[src/rtl/pipe_stage_reg_pkg.sv]
// Shared Y86 constants for the pipeline stage registers: instruction codes,
// register IDs, bubble-state field values and the per-edge stage action.
package pipe_stage_reg_pkg;

    // Y86 instruction codes.
    localparam logic [7:0] Y86_IHALT   = 8'h0;
    localparam logic [7:0] Y86_INOP    = 8'h1;
    localparam logic [7:0] Y86_IRRMOVL = 8'h2;
    localparam logic [7:0] Y86_IIRMOVL = 8'h3;
    localparam logic [7:0] Y86_IRMMOVL = 8'h4;
    localparam logic [7:0] Y86_IMRMOVL = 8'h5;
    localparam logic [7:0] Y86_IOPL    = 8'h6;
    localparam logic [7:0] Y86_IJXX    = 8'h7;
    localparam logic [7:0] Y86_ICALL   = 8'h8;
    localparam logic [7:0] Y86_IRET    = 8'h9;
    localparam logic [7:0] Y86_IPUSHL  = 8'hA;
    localparam logic [7:0] Y86_IPOPL   = 8'hB;

    // Y86 register IDs; RNONE marks "no register".
    localparam logic [7:0] Y86_REAX  = 8'h0;
    localparam logic [7:0] Y86_RECX  = 8'h1;
    localparam logic [7:0] Y86_REDX  = 8'h2;
    localparam logic [7:0] Y86_REBX  = 8'h3;
    localparam logic [7:0] Y86_RESP  = 8'h4;
    localparam logic [7:0] Y86_REBP  = 8'h5;
    localparam logic [7:0] Y86_RESI  = 8'h6;
    localparam logic [7:0] Y86_REDI  = 8'h7;
    localparam logic [7:0] Y86_RNONE = 8'hF;

    // Bubble-state values for the fields that do not come from parameters.
    localparam logic [7:0]  BUBBLE_IFUN = 8'h0;
    localparam logic [31:0] BUBBLE_VAL  = 32'h0;

    typedef enum logic [1:0] {
        ACT_LOAD   = 2'd0,
        ACT_STALL  = 2'd1,
        ACT_BUBBLE = 2'd2
    } stage_action_e;

endpackage

[src/rtl/sat_counter.sv]
// Saturating up-counter with synchronous clear (clear has priority) and
// increment enable; holds at all-ones instead of wrapping.
module sat_counter #(
    parameter int CNT_W = 32
) (
    input  logic             clk,
    input  logic             clr_i,
    input  logic             inc_i,
    output logic [CNT_W-1:0] cnt_o
);

    logic [CNT_W-1:0] cnt_q;
    logic [CNT_W-1:0] cnt_d;

    always_comb begin
        cnt_d = cnt_q;
        if (clr_i) begin
            cnt_d = '0;
        end else if (inc_i && (cnt_q != '1)) begin
            cnt_d = cnt_q + CNT_W'(1);
        end
    end

    // NOTE: sequential state uses non-blocking assignment so every flop samples pre-edge values.
    always_ff @(posedge clk) begin
        cnt_q <= cnt_d;
    end

    assign cnt_o = cnt_q;

endmodule

[src/rtl/pipe_stage_reg.sv]
// Y86 inter-stage pipeline register with load / stall / bubble control,
// slot validity and a stall+bubble conflict flag. Perf counters under PIPE_PERF_EN.
module pipe_stage_reg
    import pipe_stage_reg_pkg::*;
#(
    parameter int                BYTE_W    = 8,
    parameter int                WORD_W    = 32,
    parameter logic [BYTE_W-1:0] NOP_ICODE = BYTE_W'(Y86_INOP),
    parameter logic [BYTE_W-1:0] RNONE     = BYTE_W'(Y86_RNONE),
    parameter int                CNT_W     = 32
) (
    input  logic              clk,
    input  logic              rst,
    input  logic              stall_i,
    input  logic              bubble_i,
    input  logic [BYTE_W-1:0] in_icode_i,
    input  logic [BYTE_W-1:0] in_ifun_i,
    input  logic [BYTE_W-1:0] in_rA_i,
    input  logic [BYTE_W-1:0] in_rB_i,
    input  logic [BYTE_W-1:0] in_dstE_i,
    input  logic [BYTE_W-1:0] in_dstM_i,
    input  logic [WORD_W-1:0] in_valC_i,
    input  logic [WORD_W-1:0] in_valP_i,
    output logic [BYTE_W-1:0] out_icode_o,
    output logic [BYTE_W-1:0] out_ifun_o,
    output logic [BYTE_W-1:0] out_rA_o,
    output logic [BYTE_W-1:0] out_rB_o,
    output logic [BYTE_W-1:0] out_dstE_o,
    output logic [BYTE_W-1:0] out_dstM_o,
    output logic [WORD_W-1:0] out_valC_o,
    output logic [WORD_W-1:0] out_valP_o,
`ifdef PIPE_PERF_EN
    output logic [CNT_W-1:0]  stall_cnt_o,
    output logic [CNT_W-1:0]  bubble_cnt_o,
`endif
    output logic              valid_o,
    output logic              conflict_o
);

    typedef struct packed {
        logic [BYTE_W-1:0] icode;
        logic [BYTE_W-1:0] ifun;
        logic [BYTE_W-1:0] rA;
        logic [BYTE_W-1:0] rB;
        logic [BYTE_W-1:0] dstE;
        logic [BYTE_W-1:0] dstM;
        logic [WORD_W-1:0] valC;
        logic [WORD_W-1:0] valP;
    } stage_fields_t;

    localparam stage_fields_t BUBBLE_FIELDS = '{
        icode: NOP_ICODE,
        ifun:  BYTE_W'(BUBBLE_IFUN),
        rA:    RNONE,
        rB:    RNONE,
        dstE:  RNONE,
        dstM:  RNONE,
        valC:  WORD_W'(BUBBLE_VAL),
        valP:  WORD_W'(BUBBLE_VAL)
    };

    stage_action_e action;
    stage_fields_t fields_d, fields_q;
    logic          valid_d, valid_q;
    logic          conflict_d, conflict_q;

    // Bubble outranks stall so a squashed instruction can never be held.
    always_comb begin
        action = ACT_LOAD;
        if (bubble_i) begin
            action = ACT_BUBBLE;
        end else if (stall_i) begin
            action = ACT_STALL;
        end
    end

    // NOTE: every always_comb output gets a default first so no latch is inferred on any path.
    always_comb begin
        fields_d   = fields_q;
        valid_d    = valid_q;
        conflict_d = stall_i & bubble_i;
        case (action)
            ACT_BUBBLE: begin
                fields_d = BUBBLE_FIELDS;
                valid_d  = 1'b0;
            end
            ACT_LOAD: begin
                fields_d = '{
                    icode: in_icode_i,
                    ifun:  in_ifun_i,
                    rA:    in_rA_i,
                    rB:    in_rB_i,
                    dstE:  in_dstE_i,
                    dstM:  in_dstM_i,
                    valC:  in_valC_i,
                    valP:  in_valP_i
                };
                valid_d = 1'b1;
            end
            default: ;
        endcase
    end

    always_ff @(posedge clk) begin
        if (rst) begin
            fields_q   <= BUBBLE_FIELDS;
            valid_q    <= 1'b0;
            conflict_q <= 1'b0;
        end else begin
            fields_q   <= fields_d;
            valid_q    <= valid_d;
            conflict_q <= conflict_d;
        end
    end

    assign out_icode_o = fields_q.icode;
    assign out_ifun_o  = fields_q.ifun;
    assign out_rA_o    = fields_q.rA;
    assign out_rB_o    = fields_q.rB;
    assign out_dstE_o  = fields_q.dstE;
    assign out_dstM_o  = fields_q.dstM;
    assign out_valC_o  = fields_q.valC;
    assign out_valP_o  = fields_q.valP;
    assign valid_o     = valid_q;
    assign conflict_o  = conflict_q;

`ifdef PIPE_PERF_EN
    sat_counter #(.CNT_W(CNT_W)) u_stall_cnt (
        .clk   (clk),
        .clr_i (rst),
        .inc_i (action == ACT_STALL),
        .cnt_o (stall_cnt_o)
    );

    sat_counter #(.CNT_W(CNT_W)) u_bubble_cnt (
        .clk   (clk),
        .clr_i (rst),
        .inc_i (action == ACT_BUBBLE),
        .cnt_o (bubble_cnt_o)
    );
`endif

endmodule

[config.mk]
export PLATFORM = asap7
export DESIGN_NAME = pipe_stage_reg
export DESIGN_NICKNAME = d
export VERILOG_FILES = /design/src/rtl/pipe_stage_reg_pkg.sv /design/src/rtl/sat_counter.sv /design/src/rtl/pipe_stage_reg.sv
export SDC_FILE = /design/constraint.sdc
export NUM_CORES = 1
export LEC_CHECK = 0
export ABC_AREA = 1
export BUFFER_PORTS_ARGS = -buffer_cell BUFx2_ASAP7_75t_R
export CAP_MARGIN = 20
export CORE_ASPECT_RATIO = 0.5
export CORE_MARGIN = 1.2
export CORE_UTILIZATION = 47
export CORNER = TC
export CTS_CLUSTER_DIAMETER = 10
export DETAILED_ROUTE_END_ITERATION = 8
export HOLD_SLACK_MARGIN = 5.0
export PLACE_DENSITY = 0.76
export SLEW_MARGIN = 20
export SYNTH_ARGS = -nofsm -noshare
export SYNTH_HDL_FRONTEND = slang
export SYNTH_SLANG_ARGS = --single-unit
[constraint.sdc]
# times in ps, capacitances in fF
create_clock -name clk -period 181 [get_ports clk]
set_input_delay 9.05 -clock clk [delete_from_list [all_inputs] [get_ports clk]]
set_output_delay 9.05 -clock clk [all_outputs]
set_load 2 [all_outputs]
==> run summary, run 1 <==
status: complete, but fails checks
violated checks: setup timing
Row Count: 34
M2 global-route usage: 0.2030
CTS tree: built
Period Utilization, post-route: 1.032
DR WL/cell: 2.202 µm
yosys warns: 1
DR vias: 9699
port buffer count: 229
Yosys cell types: 17
Power Total: 2.224 mW
Final Max Tran Viols: 0
Max stage delay cell, worst path: DFFHQNx1
mean number of vias per cell: 6.302
DRT Wirelength: 3389 µm
Num CTS Buffers: 17
cell family with most CP delay: flip-flops
Initial Utilization: 0.4911
slowest stage delay, CP: 52 ps
Syn Nets: 736
routability congestion estimate: 0.5466
M4 Usage GRT: 0.04066
Seq cells post-synth: 114
crit-path cells: INVx1 -> BUFx3
Detail Route Antenna Nets: 0
io pins: 230
synthesized area: 85.70 µm²
core area: 174.5 µm²
final core utilization: 0.9191
vias in the first global route: 7717
Final Instance Area: 160.4 µm²
Iteration-0 DRC Markers: 136
share of cells above drive strength 1: 0.6465
Placement Cell Area: 103.5 µm²
min Tclk post-route: 186.7 ps
most common cell after layout, fill and taps aside: BUFx2
Setup crit end kind: output port
diodes inserted: 0
Hold Vio Cnt, Final: 0
gr busiest metal: M3
Overflow after GRT: 0
die width: 21.50 µm
largest net degree at the start of global routing: 41
Worst-Skew Late Latency: 83 ps
Worst VDD drop: 0.007726 V
Post-Route Skew: 0 ps
Post-route DRC: 0
1st-pass router iterations: 4
Clock Sinks: 114
first-pass GRT wire length: 3679 µm
die area: 256.8 µm²
post-synthesis sequential area ratio: 0.3879
LEAKAGE: 178.4 nW
r2r setup slk: 14 ps
htree depth: 4
Max Cap Viol: 0
syn_area_per_cell: 0.1382 µm²
Hold Path Class: in2reg
Startpoint Class: register
Worst-path clk slew: 16 ps
WP data required: 172 ps
CP Class: reg2out
GR Util M3: 0.2619
fmax: 5356 MHz
Power Density: 13860 nW/µm²
Slew @ Worst Pin: 155.1 ps
Syn-to-layout area delta: 87.14%
Final HPWL DP: 1418 µm
CTS root buf: BUFx4
clk buf depth: 2
final setup fails: 30
Die H: 11.95 µm
Final #Nets: 1574
pre-CTS WS: 13.82 ps
headroom to the max-slew limit: 0.5155
gr usage total: 0.1128
unrepaired setup endpoints after global routing: yes
Arrival @ worst endpoint: 178 ps
Buf/Inv on CP: 2
final worst setup slack: -5.712 ps
Mapped Cells: 620
most frequent cells in the layout: BUFx2, BUFx3, DFFHQNx1
CP max FO: 2
report_power, final:
part	internal (mW)	total, mW	switching (mW)	leakage (nW)
registers	0.778	0.789	0.0107	25.2
logic	0.259	0.500	0.242	145
clock network	0.596	0.934	0.338	8.07
total	1.63	2.22	0.591	178
logic make-up after synthesis:
family	after synthesis	synth area share
compound gates	113	0.1545
buf+inv	167	0.1165
flops	114	0.3879
simple gates	226	0.3411
metal layers:
metal,wire length [µm],up-vias
M7,1,-
M6,0,2
M5,220,4
M4,336,224
M3,1801,759
M2,1027,5086
M1,-,3624
worst reg2reg max path, delay by kind of cell (launching register included):
kind	cells	stage delay [ps]
AOI/OAI and AO/OA	1	19
buffers and inverters	4	72
DFF	1	53
and+or+nand+nor	1	13
flip-flops by register name, indices dropped and copies added, names as in the netlist:
| name | count |
|---|---|
| conflict_o | 1 |
| out_dstE_o | 8 |
| out_ifun_o | 8 |
| valid_o | 1 |
| out_icode_o | 8 |
| out_rB_o | 8 |
| out_valC_o | 32 |
| out_valP_o | 32 |
| out_rA_o | 8 |
| out_dstM_o | 8 |
area by class of cell:
type | instances | area, µm²
Inverter | 117 | 5.876
Clock buffer | 27 | 5.205
Sequential cell | 114 | 33.24
Multi-Input combinational cell | 339 | 42.47
Tap cell | 68 | 1.983
Fill cell | 505 | 14.11
Timing Repair Buffer | 869 | 71.24
Clock inverter | 5 | 0.3645
worst paths after layout:
kind                 startpoint             end  cells past startpoint
setup / recovery  out_ifun_o[0]   out_ifun_o[0]                      2
hold / removal    in_valP_i[15]  out_valP_o[15]                      7
setup reg to reg  out_dstE_o[3]   out_dstE_o[3]                      6
hold reg to reg         valid_o         valid_o                      2
cells in the mapped netlist:
cell type / instances / area (µm²)
INVx1: 114 / 4.986
OAI21x1: 17 / 1.983
INVx5: 1 / 0.1021
BUFx3: 22 / 1.925
NAND3x1: 95 / 15.24
NOR3x1: 34 / 5.453
NAND2x1: 95 / 8.311
BUFx12f: 1 / 0.2624
BUFx6f: 8 / 1.166
BUFx4f: 1 / 0.1166
AOI211x1: 1 / 0.1750
DFFHQNx1: 114 / 33.24
BUFx2: 18 / 1.312
NOR2x2: 1 / 0.1458
AND3x1: 1 / 0.08748
INVx2: 2 / 0.1166
AOI21x1: 95 / 11.08
metrics by stage:
| step | instances | setup TNS (ps) | hold WS (ps) |
|---|---|---|---|
| global route | 1539 | -601.3 | 14.42 |
| CTS | 1235 | -3.823 | -49.30 |
| floorplan | 620 | 0 | 18.62 |
| detailed placement | 897 | 0 | 37.59 |
| finish | 1539 | -59.42 | 16.99 |
| global placement | 897 | 0 | 37.14 |
what timing repair did:
action | CTS | global route
setup buffers | 98 | 59
setup endpoints to repair | 113 | 113
gates resized for setup | 58 | 140
hold buffers | 208 | 245
hold endpoints to repair | 114 | 69
Note: power is estimated with default switching activity, not from simulation.
==> run 2: changes to the inputs <==
--- a/config.mk
+++ b/config.mk
@@ -14,8 +14,10 @@
 export CORNER = TC
 export CTS_CLUSTER_DIAMETER = 10
 export DETAILED_ROUTE_END_ITERATION = 8
+export GPL_ROUTABILITY_DRIVEN = 0
 export HOLD_SLACK_MARGIN = 5.0
 export PLACE_DENSITY = 0.76
+export SKIP_CTS_REPAIR_TIMING = 1
 export SLEW_MARGIN = 20
 export SYNTH_ARGS = -nofsm -noshare
 export SYNTH_HDL_FRONTEND = slang
==> run 2 against run 1 <==
  * The run ends with hold timing, setup timing unresolved
  * Global-route usage down 2.4 points
  * Final cell count down 21%
  * First-iteration DRC count up 7.4%
  * Cell area down 13%
  * Hold slack worse by 65 ps
  * Worst setup slack better by 5.2 ps
  * Critical path type unchanged
  * Largest power group unchanged
  * Clock skew unchanged
  * Critical path depth unchanged
  * Flip-flop and latch count unchanged
  * Sequential share of layout area up 3.2 points
  * Maximum frequency up 2.9%
  * Die area unchanged
==> run summary, run 2 (synthesis results as in run 1) <==
DR top layer: M5
Clk pwr share: 0.437
fillcell total: 741
LEAKAGE: 152.6 nW
Arrival @ worst endpoint: 172 ps
Hold Path Class: in2reg
vias in the first global route: 5985
Initial Utilization: 0.4911
Period Utilization, post-route: 1.003
Worst-Skew Late Latency: 82 ps
largest net degree at the start of global routing: 41
Setup crit end kind: output port
die area: 256.8 µm²
most common cell after layout, fill and taps aside: BUFx2
Hold Vio Cnt, Final: 68
CP Class: reg2out
DR vias: 7516
pre-CTS WS: 13.82 ps
die width: 21.50 µm
multi-input logic area: 42.47 µm²
Num CTS Buffers: 17
status: complete, but fails checks
headroom to the max-slew limit: 0.5130
CP max FO: 2
final core utilization: 0.7959
CTS tree: built
Detail Route Antenna Nets: 0
Placement Cell Area: 103.5 µm²
gr usage total: 0.08844
Post-route DRC: 0
Final #Nets: 1248
M3 Wirelength: 1319 µm
most frequent cells in the layout: BUFx2, BUFx3, DFFHQNx1, INVx2, BUFx6f
Syn-to-layout area delta: 62.05%
final setup fails: 2
WL M2: 747 µm
Die H: 11.95 µm
worst hold slack: -47.77 ps
Sw Share: 0.2575
CTS root buf: BUFx4
Row Count: 34
fmax: 5510 MHz
clk buf depth: 2
unrepaired setup endpoints after global routing: yes
1st-pass router iterations: 4
diodes inserted: 0
Overflow after GRT: 0
WP data required: 172 ps
violated checks: hold timing, setup timing
Sw Pwr: 0.5435 mW
final worst setup slack: -0.4834 ps
cell-internal power: 1.567 mW
core area: 174.5 µm²
io pins: 230
Max Cap Viol: 0
sequential share of power: 0.375
min Tclk post-route: 181.5 ps
Startpoint Class: register
Clock Sinks: 114
Slew @ Worst Pin: 155.8 ps
DRT Wirelength: 2428 µm
Post-Route Skew: 0 ps
htree depth: 4
Final Instance Area: 138.9 µm²
port buffer count: 229
Worst VDD drop: 0.008118 V
mean number of vias per cell: 6.196
Power Total: 2.111 mW
M4 routed WL: 193 µm
Final HPWL DP: 1418 µm
Iteration-0 DRC Markers: 146
Storage cell area: 33.24 µm²
first-pass GRT wire length: 2877 µm
DR WL/cell: 2.002 µm
Final Max Tran Viols: 0
Logic pwr share: 0.189
Power Density: 15200 nW/µm²
share of cells above drive strength 1: 0.5948
Worst-path clk slew: 15 ps
==> run 2: changes by cell type in the layout (fill, tap and decap cells not counted), sizes merged <==
cell / change
BUF: -326
==> run 2: layer usage <==
metal / vias to the layer above / GRT usage
M1: 2972 / -
M2: 3929 / 0.1699
M3: 428 / 0.1806
M4: 187 / 0.03930
M5: 0 / 0.04451
M6: 0 / 0
M7: - / 0
==> run 2: critical path: stages (launching register included) <==
cell and delay [ps]:
DFFHQNx1 54, INVx2 15, BUFx3 21
==> run 2: power by group through the flow <==
stage / Clock (mW) / Sequential, mW / Combinational, mW
floorplan: 0 / 0.806 / 0.183
global placement: 0 / 0.807 / 0.274
detailed placement: 0 / 0.807 / 0.276
CTS: 0.925 / 0.786 / 0.277
global route: 0.954 / 0.790 / 0.413
finish: 0.922 / 0.791 / 0.398
==> run 2: cell type report <==
cell class | count | share of cell area
tap | 68 | 0.01428
clock buffer | 27 | 0.03748
multi-input combinational | 339 | 0.3058
timing repair buffer | 543 | 0.3522
inverter | 117 | 0.04819
clock inverter | 5 | 0.002625
sequential | 114 | 0.2394
==> run 2: through the flow <==
stage               std cells  TNS [ps]
floorplan                 620         0
global placement          897         0
detailed placement        897         0
CTS                       929    -319.6
global route             1213    -351.3
finish                   1213   -0.6676
==> run 2: worst paths after layout <==
path	to	cells after the start	start	slack (ps)
setup / recovery	out_valC_o[1]	2	out_valC_o[1]	-0.5
hold / removal	out_icode_o[7]	3	in_icode_i[7]	-48
setup reg to reg	out_icode_o[1]	5	out_icode_o[1]	36
hold reg to reg	out_rA_o[2]	3	out_rA_o[2]	69
